This run uses the ASAP7 PDK with modified .lib files. The gates' delay, capacitance and power values were changed, so the results differ from those of the original ASAP7. The other PDK files (.lef, .gds, wire RC) are unchanged.

--- src/rtl/video_pkg.sv ---
// video_pkg: shared state encoding and stream defaults for the video-buffer padder/unpadder pair
package video_pkg;

   localparam int DATA_W_DEF  = 8;
   localparam int PAD_LEN_DEF = 16;

   typedef enum logic [1:0] {
      RUN   = 2'd0,
      FLUSH = 2'd1,
      DONE  = 2'd2
   } state_t;

endpackage

--- src/rtl/video_unpadder_zero_run_tracker.sv ---
// video_unpadder_zero_run_tracker: counts held zeros, parks the byte that ends a zero run, decodes flush/terminal hits
module video_unpadder_zero_run_tracker
   import video_pkg::*;
#(
   parameter int DATA_W  = DATA_W_DEF,
   parameter int PAD_LEN = PAD_LEN_DEF,
   parameter int CNT_W   = $clog2(PAD_LEN)
) (
   input  logic              clk,
   input  logic              rst,
   input  logic              clk_en,
   input  state_t            state,
   input  logic              rd_valid,
   input  logic [DATA_W-1:0] rd_data,
   input  logic              out_full,
   output logic [DATA_W-1:0] pending,
   output logic              held,
   output logic              flush_hit,
   output logic              term_hit,
   output logic              hazard
);

   logic [CNT_W-1:0] zero_cnt;
   logic             is_zero;
   logic             terminal;

   // decode what the byte currently on vbuf_data will do to the stream
   always_comb begin
      is_zero   = rd_data == '0;
      held      = zero_cnt != '0;
      terminal  = zero_cnt == CNT_W'(PAD_LEN - 1);
      term_hit  = rd_valid & is_zero & terminal;
      flush_hit = rd_valid & ~is_zero & held;
      hazard    = term_hit | flush_hit;
   end

   // grow the zero run in RUN, drain it one byte per unstalled FLUSH cycle
   always_ff @(posedge clk) begin
      if (!rst) begin
         zero_cnt <= '0;
         pending  <= '0;
      end else if (clk_en) begin
         if (state == RUN && rd_valid) begin
            if (is_zero)
               zero_cnt <= terminal ? '0 : zero_cnt + CNT_W'(1);
            else if (held)
               pending <= rd_data;
         end else if (state == FLUSH && !out_full && held) begin
            zero_cnt <= zero_cnt - CNT_W'(1);
         end
      end
   end

endmodule

--- src/rtl/video_unpadder.sv ---
// video_unpadder: strips the PAD_LEN zero tail from vbuf and forwards payload; VIDEO_UNPADDER_COUNT_EN adds byte_count
module video_unpadder
   import video_pkg::*;
#(
   parameter int DATA_W  = DATA_W_DEF,
   parameter int PAD_LEN = PAD_LEN_DEF,
   parameter int CNT_W   = $clog2(PAD_LEN)
) (
   input  logic              clk,
   input  logic              rst,
   input  logic              clk_en,
   input  logic              vbuf_empty,
   output logic              vbuf_rd,
   input  logic [DATA_W-1:0] vbuf_data,
   input  logic              out_full,
   output logic              out_wr,
   output logic [DATA_W-1:0] out_data,
`ifdef VIDEO_UNPADDER_COUNT_EN
   output logic [23:0]       byte_count,
`endif
   output logic              stream_end
);

   state_t            state;
   state_t            state_nx;
   logic              rd_valid;
   logic [DATA_W-1:0] pending;
   logic              held;
   logic              flush_hit;
   logic              term_hit;
   logic              hazard;
   logic              wr;
   logic [DATA_W-1:0] wr_data;

   video_unpadder_zero_run_tracker #(
      .DATA_W  (DATA_W),
      .PAD_LEN (PAD_LEN),
      .CNT_W   (CNT_W)
   ) u_tracker (
      .clk       (clk),
      .rst       (rst),
      .clk_en    (clk_en),
      .state     (state),
      .rd_valid  (rd_valid),
      .rd_data   (vbuf_data),
      .out_full  (out_full),
      .pending   (pending),
      .held      (held),
      .flush_hit (flush_hit),
      .term_hit  (term_hit),
      .hazard    (hazard)
   );

   // state register
   always_ff @(posedge clk) begin
      if (!rst)
         state <= RUN;
      else if (clk_en)
         state <= state_nx;
   end

   // leave RUN on a full tail or a run-ending byte; return once the held run and pending byte are out
   always_comb begin
      state_nx = (state == RUN && term_hit)                ? DONE  :
                 (state == RUN && flush_hit)               ? FLUSH :
                 (state == FLUSH && !out_full && !held)    ? RUN   : state;
   end

   // read issue and write selection; reads stop early so no byte lands outside RUN
   always_comb begin
      vbuf_rd = rst & clk_en & (state == RUN) & ~vbuf_empty & ~out_full & ~hazard;
      wr      = (state == RUN && rd_valid && vbuf_data != '0 && !held) ||
                (state == FLUSH && !out_full);
      wr_data = (state == FLUSH) ? (held ? '0 : pending) : vbuf_data;
   end

   // vbuf data is valid the enabled cycle after a pop
   always_ff @(posedge clk) begin
      if (!rst)
         rd_valid <= 1'b0;
      else if (clk_en)
         rd_valid <= vbuf_rd;
   end

   // registered write port and sticky end-of-stream flag
   always_ff @(posedge clk) begin
      if (!rst) begin
         out_wr     <= 1'b0;
         out_data   <= '0;
         stream_end <= 1'b0;
      end else if (clk_en) begin
         out_wr <= wr;
         if (wr)
            out_data <= wr_data;
         if (state == RUN && term_hit)
            stream_end <= 1'b1;
      end
   end

`ifdef VIDEO_UNPADDER_COUNT_EN
   // saturating count of emitted bytes; naturally frozen in DONE since nothing is written
   always_ff @(posedge clk) begin
      if (!rst)
         byte_count <= '0;
      else if (clk_en && wr && byte_count != 24'hFFFFFF)
         byte_count <= byte_count + 24'd1;
   end
`endif

endmodule

--- config.mk ---
export PLATFORM = asap7
export DESIGN_NAME = video_unpadder
export DESIGN_NICKNAME = d
export VERILOG_FILES = /design/src/rtl/video_pkg.sv /design/src/rtl/video_unpadder_zero_run_tracker.sv /design/src/rtl/video_unpadder.sv
export SDC_FILE = /design/constraint.sdc
export NUM_CORES = 1
export LEC_CHECK = 0
export BC_NLDM_LIB_FILES = /design/modified/asap7sc7p5t_AO_RVT_FF_nldm_211120.lib /design/modified/asap7sc7p5t_INVBUF_RVT_FF_nldm_220122.lib /design/modified/asap7sc7p5t_OA_RVT_FF_nldm_211120.lib /design/modified/asap7sc7p5t_SIMPLE_RVT_FF_nldm_211120.lib /design/modified/asap7sc7p5t_SEQ_RVT_FF_nldm_220123.lib
export BUFFER_PORTS_ARGS = -buffer_cell BUFx2_ASAP7_75t_R
export CAP_MARGIN = 30
export CORE_MARGIN = 0.75
export CORE_UTILIZATION = 40
export CORNER = BC
export DETAILED_ROUTE_END_ITERATION = 10
export SYNTH_ARGS = -nofsm -noshare
export SYNTH_HDL_FRONTEND = slang
export SYNTH_SLANG_ARGS = --single-unit
--- constraint.sdc ---
# times in ps, capacitances in fF
create_clock -name clk -period 212 [get_ports clk]
set_clock_uncertainty 5 [all_clocks]
set_input_delay 63.6 -clock clk [delete_from_list [all_inputs] [get_ports clk]]
set_output_delay 63.6 -clock clk [all_outputs]
set_load 1 [all_outputs]
--- asap7_excerpts/config.mk ---
# Some lines of asap7/config.mk
# The design's config.mk overrides what is set with ?=.
export DONT_USE_CELLS          = *x1p*_ASAP7* *xp*_ASAP7*
export DONT_USE_CELLS          += SDF* ICG*
export IO_PLACER_H             ?= M4
export IO_PLACER_V             ?= M5
export PLACE_DENSITY ?= 0.60
export MIN_ROUTING_LAYER       ?= M2
export MIN_CLK_ROUTING_LAYER   ?= M4
export MAX_ROUTING_LAYER       ?= M7
--- asap7_excerpts/tech.lef ---
# Some lines of asap7/lef/asap7_tech_1x_201209.lef
LAYER M1
  TYPE ROUTING ;
  DIRECTION VERTICAL ;
  PITCH 0.036 ;
  WIDTH 0.018 ;
END M1
LAYER M2
  TYPE ROUTING ;
  DIRECTION HORIZONTAL ;
  WIDTH 0.018 ;
  PITCH 0.045 0.036 ;
END M2
LAYER M3
  TYPE ROUTING ;
  DIRECTION VERTICAL ;
  PITCH 0.036 ;
  WIDTH 0.018 ;
END M3
LAYER M4
  TYPE ROUTING ;
  DIRECTION HORIZONTAL ;
  PITCH 0.048 ;
  WIDTH 0.024 ;
END M4
LAYER M5
  TYPE ROUTING ;
  DIRECTION VERTICAL ;
  PITCH 0.048 ;
  WIDTH 0.024 ;
END M5
LAYER M6
  TYPE ROUTING ;
  DIRECTION HORIZONTAL ;
  PITCH 0.064 ;
  WIDTH 0.032 ;
END M6
LAYER M7
  TYPE ROUTING ;
  DIRECTION VERTICAL ;
  PITCH 0.064 ;
  WIDTH 0.032 ;
  TYPE ROUTING ;
  DIRECTION VERTICAL ;
END M7
# Some lines of asap7/lef/asap7sc7p5t_28_R_1x_220121a.lef
SITE asap7sc7p5t
  CLASS CORE ;
  SIZE 0.054 BY 0.270 ;
END asap7sc7p5t
--- asap7_excerpts/setRC.tcl ---
# Some lines of asap7/setRC.tcl
# kohm/um and fF/um, for estimates until the routed wires are extracted.
set_layer_rc -layer M2 -resistance 4.62311E-02 -capacitance 1.84542E-01
set_layer_rc -layer M3 -resistance 3.63251E-02 -capacitance 1.53955E-01
set_layer_rc -layer M4 -resistance 2.03083E-02 -capacitance 1.89434E-01
set_layer_rc -layer M5 -resistance 1.93005E-02 -capacitance 1.71593E-01
set_layer_rc -layer M6 -resistance 1.18619E-02 -capacitance 1.76146E-01
set_layer_rc -layer M7 -resistance 1.25311E-02 -capacitance 1.47030E-01
set_wire_rc -signal -resistance 3.23151E-02 -capacitance 1.73323E-01
set_wire_rc -clock -resistance 5.13971E-02 -capacitance 1.44549E-01
--- asap7_excerpts/modified/cells.lib ---
/* Modified .lib (not the original ASAP7 values) */
/* An excerpt, not the whole library; the values are the modified ones that the flow read. It holds,
   for a selection of cell families, the type with the most total area after synthesis (run 1). It
   also covers part of the worst setup path after layout (run 1). Some of that path's arcs have
   their delay table, with only the index points near the path's slews and loads. Further tables are
   examples, with their first few index points only. Units and nominal conditions, the same in each
   file, are given once. Everything else is left out. */
/* /design/modified/asap7sc7p5t_AO_RVT_FF_nldm_211120.lib (modified) */
library (asap7sc7p5t_AO_RVT_FF_nldm_211120) {
  delay_model : table_lookup;
  capacitive_load_unit (1,ff);
  leakage_power_unit : "1pW";
  time_unit : "1ps";
  voltage_unit : "1V";
  input_threshold_pct_fall : 50;
  input_threshold_pct_rise : 50;
  nom_voltage : 0.77;
  output_threshold_pct_fall : 50;
  output_threshold_pct_rise : 50;
  slew_lower_threshold_pct_fall : 10;
  slew_lower_threshold_pct_rise : 10;
  slew_upper_threshold_pct_fall : 90;
  slew_upper_threshold_pct_rise : 90;
  lu_table_template (delay_template_7x7_x1) {
    variable_1 : input_net_transition;
    variable_2 : total_output_net_capacitance;
  }
  cell (AO22x1_ASAP7_75t_R) {
    area : 0.13122;
    leakage_power () {
      value : 56.0645;
    }
    pin (Y) {
      direction : output;
      function : "(A1 * A2) + (B1 * B2)";
      timing () {
        related_pin : "A1";
        timing_sense : positive_unate;
        timing_type : combinational;
        cell_rise (delay_template_7x7_x1) {
          index_1 ("5, 10, 20");
          index_2 ("0.72, 1.44, 2.88");
          values ( \
            "10.7362, 12.453, 15.4154", \
            "11.4014, 13.116, 16.0783", \
            "12.6583, 14.381, 17.3476" \
          );
        }
      }
    }
    pin (A1) {
      direction : input;
      capacitance : 0.473238;
    }
    pin (A2) {
      direction : input;
      capacitance : 0.514246;
    }
    pin (B1) {
      direction : input;
      capacitance : 0.501014;
    }
    pin (B2) {
      direction : input;
      capacitance : 0.531387;
    }
  }
}
/* /design/modified/asap7sc7p5t_INVBUF_RVT_FF_nldm_220122.lib (modified) */
library (asap7sc7p5t_INVBUF_RVT_FF_nldm_211120) {
  lu_table_template (delay_template_7x7_x1) {
    variable_1 : input_net_transition;
    variable_2 : total_output_net_capacitance;
  }
  power_lut_template (power_template_7x7_x1) {
    variable_1 : input_transition_time;
    variable_2 : total_output_net_capacitance;
  }
  cell (BUFx2_ASAP7_75t_R) {
    area : 0.0729;
    leakage_power () {
      value : 73.9318;
    }
    pin (Y) {
      direction : output;
      function : "A";
    }
    pin (A) {
      direction : input;
      capacitance : 0.634746;
    }
  }
  cell (BUFx3_ASAP7_75t_R) {
    area : 0.08748;
    pin (Y) {
      direction : output;
      function : "A";
      timing () {
        related_pin : "A";
        timing_sense : positive_unate;
        timing_type : combinational;
        cell_fall (delay_template_7x7_x1) {
          index_1 ("5, 10, 20");
          index_2 ("1.44, 2.88");
          values ( \
            "12.1753, 13.7857", \
            "13.7892, 15.4008", \
            "16.8735, 18.4813" \
          );
        }
      }
    }
    pin (A) {
      direction : input;
      capacitance : 0.762864;
    }
  }
  cell (INVx1_ASAP7_75t_R) {
    area : 0.04374;
    leakage_power () {
      value : 23.8098;
    }
    pin (Y) {
      direction : output;
      function : "!A";
      timing () {
        related_pin : "A";
        timing_sense : negative_unate;
        timing_type : combinational;
        cell_rise (delay_template_7x7_x1) {
          index_1 ("5, 10, 20");
          index_2 ("0.72, 1.44");
          values ( \
            "5.0451, 6.96343", \
            "6.48081, 8.59696", \
            "8.51261, 11.3235" \
          );
        }
      }
      internal_power () {
        related_pin : "A";
        rise_power (power_template_7x7_x1) {
          index_1 ("5, 10");
          index_2 ("0.72, 1.44");
          values ( \
            "0.143625, 0.14792", \
            "0.138286, 0.140871" \
          );
        }
      }
    }
    pin (A) {
      direction : input;
      capacitance : 0.875156;
    }
  }
}
/* /design/modified/asap7sc7p5t_OA_RVT_FF_nldm_211120.lib (modified) */
library (asap7sc7p5t_OA_RVT_FF_nldm_211120) {
  lu_table_template (delay_template_7x7_x1) {
    variable_1 : input_net_transition;
    variable_2 : total_output_net_capacitance;
  }
  power_lut_template (power_template_7x7_x1) {
    variable_1 : input_transition_time;
    variable_2 : total_output_net_capacitance;
  }
  cell (OA211x2_ASAP7_75t_R) {
    area : 0.11664;
    leakage_power () {
      value : 156.015;
    }
    pin (Y) {
      direction : output;
      function : "(A1 * B * C) + (A2 * B * C)";
      timing () {
        related_pin : "A1";
        timing_sense : positive_unate;
        timing_type : combinational;
        cell_rise (delay_template_7x7_x1) {
          index_1 ("5, 10, 20");
          index_2 ("1.44, 2.88");
          values ( \
            "22.2629, 25.58", \
            "23.8955, 27.1026", \
            "27.0389, 30.3239" \
          );
        }
      }
      internal_power () {
        related_pin : "C";
        when : "(!A1 * A2 * B)";
        rise_power (power_template_7x7_x1) {
          index_1 ("5, 10, 20");
          index_2 ("1.44, 2.88");
          values ( \
            "0.162054, 0.16629", \
            "0.160551, 0.164644", \
            "0.158685, 0.162143" \
          );
        }
      }
    }
    pin (A1) {
      direction : input;
      capacitance : 0.681869;
    }
    pin (A2) {
      direction : input;
      capacitance : 0.718728;
    }
    pin (B) {
      direction : input;
      capacitance : 0.550641;
    }
    pin (C) {
      direction : input;
      capacitance : 0.563549;
    }
  }
}
/* /design/modified/asap7sc7p5t_SIMPLE_RVT_FF_nldm_211120.lib (modified) */
library (asap7sc7p5t_SIMPLE_RVT_FF_nldm_250407) {
  lu_table_template (delay_template_7x7) {
    variable_1 : input_net_transition;
    variable_2 : total_output_net_capacitance;
  }
  cell (AND2x2_ASAP7_75t_R) {
    area : 0.08748;
    cell_leakage_power : 111.495;
    leakage_power () {
      value : 111.495;
    }
    pin (Y) {
      direction : output;
      function : "(A * B)";
    }
    pin (A) {
      direction : input;
      capacitance : 0.718219;
    }
    pin (B) {
      direction : input;
      capacitance : 0.732804;
    }
  }
  cell (AND4x1_ASAP7_75t_R) {
    area : 0.10206;
    pin (Y) {
      direction : output;
      function : "(A * B * C * D)";
      timing () {
        related_pin : "A";
        timing_sense : positive_unate;
        timing_type : combinational;
        cell_fall (delay_template_7x7) {
          index_1 ("5, 10, 20");
          index_2 ("1.44, 2.88");
          values ( \
            "7.62116, 9.78515", \
            "8.63753, 10.8073", \
            "10.2229, 12.4253" \
          );
        }
      }
    }
    pin (A) {
      direction : input;
      capacitance : 0.835139;
    }
    pin (B) {
      direction : input;
      capacitance : 0.779601;
    }
    pin (C) {
      direction : input;
      capacitance : 0.777381;
    }
    pin (D) {
      direction : input;
      capacitance : 0.800171;
    }
  }
  cell (NAND2x1_ASAP7_75t_R) {
    area : 0.08748;
    cell_leakage_power : 70.8321;
    leakage_power () {
      value : 70.8321;
    }
    pin (Y) {
      direction : output;
      function : "(!A) + (!B)";
      timing () {
        related_pin : "A";
        timing_sense : negative_unate;
        timing_type : combinational;
        cell_rise (delay_template_7x7) {
          index_1 ("5, 10");
          index_2 ("0.72, 1.44");
          values ( \
            "7.057, 8.87905", \
            "8.54852, 10.3815" \
          );
        }
      }
    }
    pin (A) {
      direction : input;
      capacitance : 0.906343;
    }
    pin (B) {
      direction : input;
      capacitance : 0.907662;
    }
  }
  cell (NOR2x1_ASAP7_75t_R) {
    area : 0.08748;
    cell_leakage_power : 48.1665;
    leakage_power () {
      value : 48.1665;
    }
    pin (Y) {
      direction : output;
      function : "(!A * !B)";
      timing () {
        related_pin : "A";
        timing_sense : negative_unate;
        timing_type : combinational;
        cell_rise (delay_template_7x7) {
          index_1 ("5, 10, 20");
          index_2 ("0.72, 1.44");
          values ( \
            "4.59917, 5.87965", \
            "5.42528, 6.74663", \
            "6.48957, 8.06499" \
          );
        }
      }
    }
    pin (A) {
      direction : input;
      capacitance : 1.32912;
    }
    pin (B) {
      direction : input;
      capacitance : 1.34711;
    }
  }
  cell (OR3x1_ASAP7_75t_R) {
    area : 0.08748;
    cell_leakage_power : 95.3768;
    leakage_power () {
      value : 95.3768;
    }
    pin (Y) {
      direction : output;
      function : "(A) + (B) + (C)";
      timing () {
        related_pin : "A";
        timing_sense : positive_unate;
        timing_type : combinational;
        cell_fall (delay_template_7x7) {
          index_1 ("10, 20");
          index_2 ("0.72, 1.44");
          values ( \
            "14.423, 16.3391", \
            "16.5592, 18.4738" \
          );
        }
      }
    }
    pin (A) {
      direction : input;
      capacitance : 0.627547;
    }
    pin (B) {
      direction : input;
      capacitance : 0.58866;
    }
    pin (C) {
      direction : input;
      capacitance : 0.620417;
    }
  }
  cell (XOR2x2_ASAP7_75t_R) {
    area : 0.16038;
    cell_leakage_power : 146.68;
    leakage_power () {
      value : 146.68;
    }
    pin (Y) {
      direction : output;
      function : "(A * !B) + (!A * B)";
      timing () {
        related_pin : "A";
        timing_sense : non_unate;
        timing_type : combinational;
        cell_rise (delay_template_7x7) {
          index_1 ("5, 10");
          index_2 ("1.44, 2.88, 5.76");
          values ( \
            "19.0114, 21.1391, 24.7611", \
            "20.2191, 22.3502, 25.9714" \
          );
        }
      }
    }
    pin (A) {
      direction : input;
      capacitance : 0.955993;
    }
    pin (B) {
      direction : input;
      capacitance : 1.03847;
    }
  }
}
/* /design/modified/asap7sc7p5t_SEQ_RVT_FF_nldm_220123.lib (modified) */
library (asap7sc7p5t_SEQ_RVT_FF_nldm_220123) {
  lu_table_template (delay_template_7x7) {
    variable_1 : input_net_transition;
    variable_2 : total_output_net_capacitance;
  }
  power_lut_template (passive_power_template_7x1) {
    variable_1 : input_transition_time;
  }
  cell (DFFHQNx1_ASAP7_75t_R) {
    area : 0.2916;
    leakage_power () {
      value : 128.093;
    }
    pin (QN) {
      direction : output;
      function : "IQN";
      timing () {
        related_pin : "CLK";
        timing_sense : non_unate;
        timing_type : rising_edge;
        cell_fall (delay_template_7x7) {
          index_1 ("10, 20, 40");
          index_2 ("2.88, 5.76");
          values ( \
            "45.2497, 54.5517", \
            "48.0951, 57.4001", \
            "52.211, 61.5158" \
          );
        }
      }
    }
    pin (CLK) {
      direction : input;
      capacitance : 0.480249;
      internal_power () {
        when : "(!D * !QN)";
        fall_power (passive_power_template_7x1) {
          index_1 ("5, 10, 20");
          values ( \
            "0.430663, 0.427187, 0.424093" \
          );
        }
      }
    }
    pin (D) {
      direction : input;
      capacitance : 0.571642;
    }
    ff (IQN,IQNN) {
      clocked_on : "CLK";
      next_state : "!D";
    }
  }
}
(results with the modified .lib)
# The excerpt's cells in the synthesized netlist (run 1)
# synth_cell_usage
cell_type	count	total_area_um2
DFFHQNx1	25	7.290
OA211x2	16	1.866
INVx1	25	1.094
AO22x1	8	1.050
NAND2x1	9	0.787
OR3x1	9	0.787
XOR2x2	4	0.642
AND2x2	6	0.525
NOR2x1	4	0.350
BUFx2	4	0.292
AND4x1	1	0.102
other types (17)	35	3.951
all cells	146	18.735

# Slew, load and delay along the final worst setup path (run 1)
# With extracted wires. A load is pins plus wire; the timer also models wire resistance, so a delay can differ from the table's value at that load.
# layout_path_start
kind	register to output
launch_clk_at_ps	36.3
# layout_path_arcs
cell_type	pins	edge_in_out	input_wire_delay_ps	in_slew_ps	fanout	load_cap_fF	arc_delay_ps	t_out_ps
DFFHQNx1	CLK to QN	rise to fall	0.0	30.0	4	3.69	52.6	88.9
OR5x1	A to Y	fall to fall	0.4	31.1	2	2.09	27.3	116.7
OR3x1	A to Y	fall to fall	0.3	14.6	1	1.22	16.7	133.7
AND4x1	A to Y	fall to fall	0.1	8.4	2	1.69	8.6	142.4
BUFx3	A to Y	fall to fall	0.1	7.0	1	1.16	12.5	155.0
# layout_path_end
t_arrival_ps	155.1
required_time_ps	143.4
setup_slack_ps	-11.7

(results with the modified .lib)
==> metrics.csv, run 1 <==
stage;metric;value;unit
status;status;finished with violations;
status;failed_checks;setup timing;
route;finalWirelength;345;um
floorplan;rows;25;
power_and_ir_drop;pwr-share-seq;48.3;%
global_routing;grt_pass1_wl;571;um
place;dpl.hpwl;256;um
logic_synthesis;synth_nets;159;
floorplan;core;45.9;um^2
worst_hold_path;hold_start;clk_en;
worst_setup_path;path_max_fanout;4;
sta;min_period_over_period;106;%
floorplan;dieArea;69.6;um^2
finish;final_layout_size_suffix_gt1_share;44.2;%
cts;cts_tree;done;
logic_synthesis;syn-instance-count;146;
route;routedWlPerCell;1.49;um
sta;layout_min_cycle_time;224;ps
logic_synthesis;synth_area;18.7;um^2
worst_hold_path;hold_class;in2reg;
logic_synthesis;synth.ff_latch_count;25;
sta;setup_violations;1;
route;detail-route-antenna-nets;0;
sta;relSlewSlack;84.0;%
sta;rsz0062_at_grt;true;
power_and_ir_drop;p_int;0.151;mW
power_and_ir_drop;switching_share;32.1;%
worst_setup_path;crit_path_end_kind;output pin;
logic_synthesis;async_flop_share;0;%
worst_setup_path;startpoint_type;flop;
power_and_ir_drop;clkPwrFrac;38.5;%
logic_synthesis;synthAdderAreaFrac;0;%
route;drtPass1Iterations;3;
cts;cts_num_sinks;25;
logic_synthesis;synthXorXnorAreaFrac;3.42;%
route;post-route-drc-count;0;
global_routing;grt_max_degree;26;
sta;finalMaxSlewViolations;0;
cts;htreeDepth;1;
floorplan;start_util;40.8;%
finish;syn_to_final_growth;22.1;%
sta;max_freq;4470;MHz
place;finalWeightedCongestion;0.486;
route;wl_m4;23;um
logic_synthesis;yosys_warnings;1;
logic_synthesis;ys.flop_type;DFFHQNx1;
worst_setup_path;crit_type;reg2out;
run;cap_violations;0;
sta;fin_ws;-11.7;ps
floorplan;die_x;8.34;um
worst_setup_path;critPathArrivalTime;155;ps
floorplan;die_h;8.34;um
finish;finish.instance_area;22.9;um^2
logic_synthesis;avgSynthCellArea;0.128;um^2
place;placed_area;22.0;um^2
cts;clkLatencyLatePin;37;ps
logic_synthesis;synth_compound_area_share;23.7;%
logic_synthesis;ys_seq_area_share;38.9;%
worst_setup_path;worstPathRequired;143;ps
route;routed.top_layer;M5;
route;viasPerCell;6.00;
finish;fin_nets;195;
cts;path_clk_slew;30;ps
global_routing;first_global_vias;1366;
power_and_ir_drop;p_per_area;9700;nW/um^2
worst_setup_path;timing.rr.start;rd_valid;
floorplan;ios;24;
route;route.m3.wl;161;um
finish;diodes;0;
power_and_ir_drop;power.share.combinational;13.2;%
cts;clockRootBuffer;BUFx2;
sta;hold_viol_final;0;
global_routing;grt_util_all_layers;6.56;%
sta;whs;39.5;ps
logic_synthesis;synth-simple-area-share;24.4;%
place;port_buffers;23;
finish;mostFrequentLayoutCells;INVx1 (25), BUFx2 (25), DFFHQNx1 (24);
power_and_ir_drop;p_switching;0.0713;mW
global_routing;grt.overflow.total;0;
sta;tightest_slew;51.1;ps
worst_setup_path;worstSetupStartpoint;u_tracker.zero_cnt[2];
power_and_ir_drop;finalPower;0.222;mW
power_and_ir_drop;peakVddDrop;0.00195;V
logic_synthesis;synth_comb_area_leader;simple AND/OR/NAND/NOR gates;
route;drtIter0Drc;14;
cts;clock_path_buffers;2;
logic_synthesis;yosysUniqueCellTypes;28;
route;vias;1385;
cts;cts_buffers;3;
power_and_ir_drop;power.leakage;15.2;nW
route;wl_m2;145;um
==> worst max-delay path, cell delays in order, from the launching register on <==
cell and delay [ps]:
DFFHQNx1 53, OR5x1 27, OR3x1 17, AND4x1 9, BUFx3 12
==> metal layers <==
| metal | track usage [%] | vias to the layer above |
|---|---|---|
| M7 | 0 | - |
| M4 | 1.82 | 15 |
| M5 | 2.74 | 0 |
| M3 | 12.6 | 53 |
| M6 | 0 | 0 |
| M2 | 14.7 | 731 |
| M1 | - | 586 |
==> cell type report <==
class	count	area (um^2)
flip-flops and latches	25	7.30
repair buffers	38	3.00
fillers	252	23.1
inverters	25	1.09
well taps	50	1.46
multi-input cells	89	9.65
clock buffers	4	0.365
==> cells in the mapped netlist (2+ instances only) <==
master | instances | area share [%]
OR3x1 | 9 | 4.2
AO221x1 | 3 | 2.3
OAI21x1 | 4 | 2.5
AO21x1 | 2 | 0.93
DFFHQNx1 | 25 | 39
AND2x2 | 6 | 2.8
OR5x1 | 2 | 1.2
XOR2x2 | 4 | 3.4
OA211x2 | 16 | 10
BUFx6f | 2 | 1.6
OR4x1 | 4 | 2.2
OR4x2 | 2 | 1.2
BUFx2 | 4 | 1.6
OA21x2 | 3 | 1.6
NAND2x1 | 9 | 4.2
INVx1 | 25 | 5.8
AND3x1 | 5 | 2.3
AO22x1 | 8 | 5.6
NOR2x1 | 4 | 1.9
==> power groups by stage <==
stage                     registers, mW  logic [mW]  clock network, mW
after floorplan                   0.111      0.0158                  0
after CTS                         0.107      0.0296             0.0883
after global placement            0.112      0.0280                  0
after detailed placement          0.112      0.0283                  0
final                             0.107      0.0294             0.0854
after global routing              0.107      0.0311             0.0921
==> kinds of logic after synthesis <==
kind of cell,Yosys count
and+or+nand+nor,48
AOI/OAI and AO/OA,37
buffers and inverters,32
DFF,25
xor gates and xnor gates,4
==> flip-flops by register name (all words and copies together), names as in the netlist <==
signal	cells
out_data	8
u_tracker.pending	8
u_tracker.zero_cnt	4
state	2
out_wr	1
rd_valid	1
stream_end	1
==> worst paths after layout <==
kind,to,slack [ps],cells after the start
max,vbuf_rd,-12,4
min,rd_valid,40,3
max reg2reg,out_data[4],13,6
min reg2reg,out_wr,48,2
==> what timing repair did <==
item | CTS | global route
setup endpoints to repair | 1 | 1
pin swaps | 3 | 1
resized for setup | 2 | 0
endpoints found under the hold margin | 0 | 0
hold buffers | 0 | 0
setup buffers | 5 | 1
==> through the flow <==
| step | TNS, ps | util (%) | cells | setup WS, ps |
|---|---|---|---|---|
| 2_1_floorplan | 0 | - | 146 | 14.5 |
| 3_3_place_gp | -58.8 | 47.8 | 221 | -11.1 |
| 3_5_place_dp | -71.4 | 47.8 | 221 | -12.5 |
| 4_1_cts | -14.1 | 49.6 | 230 | -14.1 |
| 5_1_grt | -16.7 | 49.8 | 231 | -16.7 |
| 6_report | -11.7 | 49.8 | 231 | -11.7 |
Note: power is estimated with default switching activity, not from simulation.
==> run 2: changes to the inputs <==
- CAP_MARGIN: 30 -> default
- CORE_ASPECT_RATIO: default -> 0.7
(results with the modified .lib)
==> run 2 against run 1 <==
Against the previous run:
- combinational power hardly changed
- the run still ends with setup timing unresolved
- via count is 2.2% higher
- highest routed layer unchanged
- critical path depth stayed put
- clock power is 1% higher
==> metrics.csv, run 2 (synthesized netlist as in run 1, its figures left out) <==
stage;metric;value;unit;change
cts;cts_num_sinks;25;;unchanged
finish;mostFrequentLayoutCells;INVx1 (25), BUFx2 (25), DFFHQNx1 (24);;unchanged
global_routing;first_global_vias;1373;;was 1,366
global_routing;grt.overflow.total;0;;unchanged
place;port_buffers;23;;unchanged
global_routing;grt_util_all_layers;6.88;%;was 6.56%
worst_setup_path;crit_path_end_kind;output pin;;unchanged
worst_setup_path;critPathArrivalTime;153;ps;was 155 ps
run;cap_violations;0;;unchanged
cts;cts_tree;done;;unchanged
place;finalWeightedCongestion;0.531;;was 0.486
worst_setup_path;timing.rr.start;rd_valid;;unchanged
sta;whs;38.4;ps;was 39.5 ps
route;detail-route-antenna-nets;0;;unchanged
worst_hold_path;holdPathStages;3;;unchanged
power_and_ir_drop;power.leakage;15.1;nW;was 15.2 nW
sta;tightest_slew;51.7;ps;was 51.1 ps
floorplan;start_util;42.5;%;was 40.8%
route;viasPerCell;6.41;;was 6.00
sta;hold_viol_final;0;;unchanged
cts;htreeDepth;1;;unchanged
finish;register_area;7.30;um^2;unchanged
status;status;finished with violations;;unchanged
cts;cts_buffers;3;;unchanged
finish;fillCellCount;235;;was 252
sta;finalMaxSlewViolations;0;;unchanged
worst_setup_path;startpoint_type;flop;;unchanged
finish;final_core_util;51.3;%;was 49.8%
power_and_ir_drop;peakVddDrop;0.00317;V;was 0.00195 V
cts;clock_path_buffers;2;;unchanged
route;drtPass1Iterations;4;;was 3
sta;min_period_over_period;104;%;was 106%
global_routing;grt_max_degree;26;;unchanged
finish;diodes;0;;unchanged
worst_hold_path;hold_class;in2reg;;unchanged
worst_hold_path;hold_start;clk_en;;unchanged
floorplan;die_h;7.23;um;was 8.34 um
status;failed_checks;setup timing;;unchanged
place;dpl.cell_count;211;;was 221
worst_setup_path;worstSetupStartpoint;u_tracker.zero_cnt[1];;was u_tracker.zero_cnt[2]
finish;final_layout_size_suffix_gt1_share;44.2;%;unchanged
floorplan;ios;24;;unchanged
cts;ctsHoldBuffers;0;;unchanged
cts;clkLatencyLatePin;38;ps;was 37 ps
place;dpl.hpwl;270;um;was 256 um
sta;setup_violations;1;;unchanged
sta;max_freq;4520;MHz;was 4470 MHz
sta;layout_min_cycle_time;221;ps;was 224 ps
sta;fin_ws;-9.19;ps;was -11.7 ps
power_and_ir_drop;p_per_area;9880;nW/um^2;was 9700 nW/um^2
route;finalWirelength;359;um;was 345 um
global_routing;grt_pass1_wl;603;um;was 571 um
worst_setup_path;reg2reg_slack;13;ps;about the same
finish;final_cells;221;;was 231
worst_setup_path;slowest_stage;DFFHQNx1;;unchanged
floorplan;die_x;9.68;um;was 8.34 um
floorplan;dieArea;69.9;um^2;was 69.6 um^2
sta;rsz0062_at_grt;true;;unchanged
worst_setup_path;r2r_cells;6;;unchanged
finish;fin_nets;195;;unchanged
worst_setup_path;worstPathRequired;143;ps;about the same
worst_setup_path;crit_type;reg2out;;unchanged
finish;syn_to_final_growth;20.5;%;was 22.1%
route;vias;1416;;was 1,385
floorplan;core;44.0;um^2;was 45.9 um^2
route;routedWlPerCell;1.62;um;was 1.49 um
worst_setup_path;cp_cell_sequence;OR5x1 -> OR3x1 -> AND4x1 -> BUFx3;;unchanged
worst_setup_path;max_stage_delay;48;ps;was 53 ps
finish;largestRegisters;out_data (8), u_tracker.pending (8), u_tracker.zero_cnt (4);;unchanged
route;post-route-drc-count;0;;unchanged
place;pre_cts_ws;-12.8;ps;was -12.5 ps
cts;clockRootBuffer;BUFx2;;unchanged
cts;path_clk_slew;32;ps;was 30 ps
worst_setup_path;path_max_fanout;3;;was 4
route;drtIter0Drc;41;;was 14
floorplan;rows;20;;was 25
finish;multi_input_area;9.65;um^2;unchanged
sta;relSlewSlack;83.8;%;was 84.0%
-- run 2: path summary, 6_finish.rpt --
path                 endpoint
setup / recovery      vbuf_rd
hold / removal       rd_valid
setup reg to reg  out_data[2]
hold reg to reg    stream_end
-- run 2: cell type report --
type	instances	area share [%]
clock buffers	4	1.61
inverters	25	4.84
multi-input cells	89	42.7
flip-flops and latches	25	32.3
well taps	40	5.16
repair buffers	38	13.3
-- run 2: repair_timing --
action | 4_1_cts | 5_1_grt
resized for setup | 2 | 0
pin swaps | 6 | 0
setup endpoints to repair | 1 | 1
setup buffers | 6 | 0
-- run 2: worst max-delay path, delay by kind of cell, from the launching register on --
kind	cells	cell delay, ps
DFF	1	48
buffers and inverters	1	13
and+or+nand+nor	3	54
-- run 2: metrics by stage --
step | power, mW | area (um^2) | TNS, ps
2_1_floorplan | 0.127 | 18.7 | 0
3_3_place_gp | 0.140 | 21.7 | -50.1
3_5_place_dp | 0.140 | 21.7 | -66.3
4_1_cts | 0.224 | 22.6 | -9.59
5_1_grt | 0.232 | 22.6 | -16.6
6_report | 0.223 | 22.6 | -9.19
-- run 2: per-layer routing --
metal  global-route usage [%]  wire length (um)  part of all wire, %
M3                       11.5               145                   40
M5                       1.73                 9                  2.5
M7                          0                 0                    0
M4                       2.77                36                   10
M6                          0                 0                    0
M2                       17.9               168                   47
-- run 2: report_power, final --
group	switching (mW)	leakage [nW]	total, mW	internal, mW
registers	0.000943	3.54	0.107	0.106
logic	0.0169	11.4	0.0297	0.0128
clock network	0.0547	0.222	0.0863	0.0316
total	0.0726	15.1	0.223	0.151
==> run 3: changes to the inputs <==
- BUFFER_PORTS_ARGS: -buffer_cell BUFx2_ASAP7_75t_R -> -buffer_cell BUFx4_ASAP7_75t_R
- TNS_END_PERCENT: default -> 1
(results with the modified .lib)
==> run 3 against run 2 <==
Against the previous run:
- the run still ends with setup timing unresolved
- final cell count increased by 0.90%
- largest power group unchanged
- register-to-register slack about the same
- critical path type is now in2out
- via count increased by 0.49%
==> metrics.csv, run 3 (synthesized netlist as in run 1, its figures left out) <==
stage;metric;value;unit;change
sta;min_period_over_period;106;%;was 104%
route;wl_m4;30;um;was 36 um
sta;layout_min_cycle_time;224;ps;was 221 ps
finish;mostFrequentLayoutCells;INVx1 (25), DFFHQNx1 (24), BUFx4 (19);;was INVx1 (25), BUFx2 (25), DFFHQNx1 (24)
floorplan;die_x;9.68;um;unchanged
power_and_ir_drop;peakVddDrop;0.00379;V;was 0.00317 V
place;finalWeightedCongestion;0.536;;was 0.531
sta;max_freq;4460;MHz;was 4520 MHz
cts;path_clk_slew;30;ps;was 32 ps
power_and_ir_drop;power.share.combinational;15.1;%;was 13.3%
global_routing;grt_pass1_wl;601;um;was 603 um
finish;diodes;0;;unchanged
cts;cts_buffers;3;;unchanged
global_routing;grt.overflow.total;0;;unchanged
sta;relSlewSlack;82.7;%;was 83.8%
floorplan;start_util;42.5;%;unchanged
place;dpl.hpwl;266;um;was 270 um
route;finalWirelength;367;um;was 359 um
floorplan;ios;24;;unchanged
route;post-route-drc-count;0;;unchanged
route;viasPerCell;6.38;;was 6.41
power_and_ir_drop;p_per_area;9670;nW/um^2;was 9880 nW/um^2
status;status;finished with violations;;unchanged
sta;tightest_slew;55.3;ps;was 51.7 ps
route;routedWlPerCell;1.65;um;was 1.62 um
sta;setup_violations;1;;unchanged
finish;final_common_cell;INVx1;;
status;failed_checks;setup timing;;unchanged
worst_setup_path;crit_path_end_kind;output pin;;unchanged
global_routing;grt_util_all_layers;6.79;%;was 6.88%
cts;clock_path_buffers;2;;unchanged
power_and_ir_drop;switching_share;31.8;%;was 32.5%
cts;clkLatencyLatePin;37;ps;was 38 ps
worst_setup_path;worstPathRequired;143;ps;about the same
sta;fin_ws;-12.0;ps;was -9.19 ps
sta;rsz0062_at_grt;true;;unchanged
worst_setup_path;crit_type;in2out;;was reg2out
place;placed_area;22.4;um^2;was 21.7 um^2
power_and_ir_drop;clkPwrFrac;37.7;%;was 38.7%
cts;clockRootBuffer;BUFx2;;unchanged
cts;htreeDepth;1;;unchanged
power_and_ir_drop;power.leakage;16.0;nW;was 15.1 nW
worst_hold_path;hold_class;in2reg;;unchanged
place;port_buffers;23;;unchanged
route;wl_m2;173;um;was 168 um
power_and_ir_drop;p_switching;0.0721;mW;was 0.0726 mW
sta;finalMaxSlewViolations;0;;unchanged
power_and_ir_drop;p_int;0.155;mW;was 0.151 mW
finish;fin_nets;197;;was 195
floorplan;rows;20;;unchanged
worst_setup_path;path_max_fanout;3;;unchanged
finish;fillCellCount;256;;was 235
route;vias;1423;;was 1,416
finish;finish.instance_area;23.5;um^2;was 22.6 um^2
cts;cts_num_sinks;25;;unchanged
worst_setup_path;cp_cell_sequence;BUFx4 -> OR4x1 -> NOR2x1 -> OR3x4 -> AND4x1 -> BUFx4f;;was OR5x1 -> OR3x1 -> AND4x1 -> BUFx3
route;drtPass1Iterations;3;;was 4
power_and_ir_drop;pwr-share-seq;47.2;%;was 48.0%
sta;hold_viol_final;0;;unchanged
place;dpl.cell_count;212;;was 211
route;detail-route-antenna-nets;0;;unchanged
finish;largestRegisters;out_data (8), u_tracker.pending (8), u_tracker.zero_cnt (4);;unchanged
worst_setup_path;slowest_stage;OR4x1;;was DFFHQNx1
global_routing;grt_max_degree;26;;unchanged
floorplan;dieArea;69.9;um^2;unchanged
finish;syn_to_final_growth;25.3;%;was 20.5%
cts;cts_tree;done;;unchanged
floorplan;die_h;7.23;um;unchanged
run;cap_violations;0;;unchanged
route;route.m3.wl;159;um;was 145 um
worst_setup_path;critPathArrivalTime;155;ps;was 153 ps
finish;final_cells;223;;was 221
sta;finalSetupTns;-12.0;ps;was -9.19 ps
global_routing;first_global_vias;1370;;was 1,373
worst_setup_path;max_stage_delay;25;ps;was 48 ps
floorplan;core;44.0;um^2;unchanged
worst_setup_path;startpoint_type;input port;;was flop
finish;final_layout_size_suffix_gt1_share;44.8;%;was 44.2%
route;drtIter0Drc;20;;was 41
## run 3: cell types whose count changed in the layout (fill, tap and decap cells not counted), sizes merged
cell and change:
BUF +2
## run 3: layout make-up
type / instances / area (um^2) / area share [%]
Tap cell: 40 / 1.17 / 4.97
Clock buffer: 4 / 0.365 / 1.55
Inverter: 25 / 1.09 / 4.66
Sequential cell: 25 / 7.30 / 31.1
Multi-Input combinational cell: 89 / 9.65 / 41.1
Timing Repair Buffer: 40 / 3.89 / 16.6
## run 3: final timing paths
| kind | startpoint | endpoint | slack [ps] | depth (start not counted) |
|---|---|---|---|---|
| worst max-delay path | vbuf_data[4] | vbuf_rd | -12 | 6 |
| worst min-delay path | clk_en | rd_valid | 39 | 3 |
| worst max register to register | rd_valid | out_data[5] | 13 | 6 |
| worst min register to register | stream_end | stream_end | 48 | 2 |
## run 3: routing by layer
| metal | part of all wire (%) | vias up | track usage, % |
|---|---|---|---|
| M7 | 0 | - | 0 |
| M6 | 0 | 0 | 0 |
| M5 | 1.4 | 0 | 1.09 |
| M4 | 8.2 | 11 | 2.41 |
| M3 | 43 | 56 | 12.5 |
| M2 | 47 | 766 | 17.2 |
| M1 | - | 590 | - |
## run 3: metrics by stage
stage | hold slack (ps) | total power, mW | utilization, % | setup slack, ps
global route | 35.1 | 0.236 | 53.3 | -18.1
finish | 38.9 | 0.227 | 53.3 | -12.0
floorplan | 45.2 | 0.127 | - | 14.5
CTS | 38.2 | 0.229 | 53.1 | -11.7
detailed placement | 45.5 | 0.145 | 50.9 | -20.6
global placement | 46.1 | 0.144 | 50.9 | -19.4
## run 3: worst max-delay path: cells and delay by family
family                 cells  cell delay, ps
buffers and inverters      2              29
and+or+nand+nor            4              61
## run 3: repair_timing
item                       4_1_cts  5_1_grt
hold buffers                     0        0
setup endpoints to repair        1        1
gates cloned                     0        0
setup buffers                    6        1
resized for setup                5        0
pin swaps                        7        1
## run 3: power groups by stage
| stage | Sequential, mW | Clock (mW) | Combinational, mW |
|---|---|---|---|
| CTS | 0.107 | 0.0876 | 0.0344 |
| global route | 0.107 | 0.0923 | 0.0361 |
| floorplan | 0.111 | 0 | 0.0158 |
| global placement | 0.112 | 0 | 0.0327 |
| finish | 0.107 | 0.0855 | 0.0342 |
| detailed placement | 0.112 | 0 | 0.0331 |
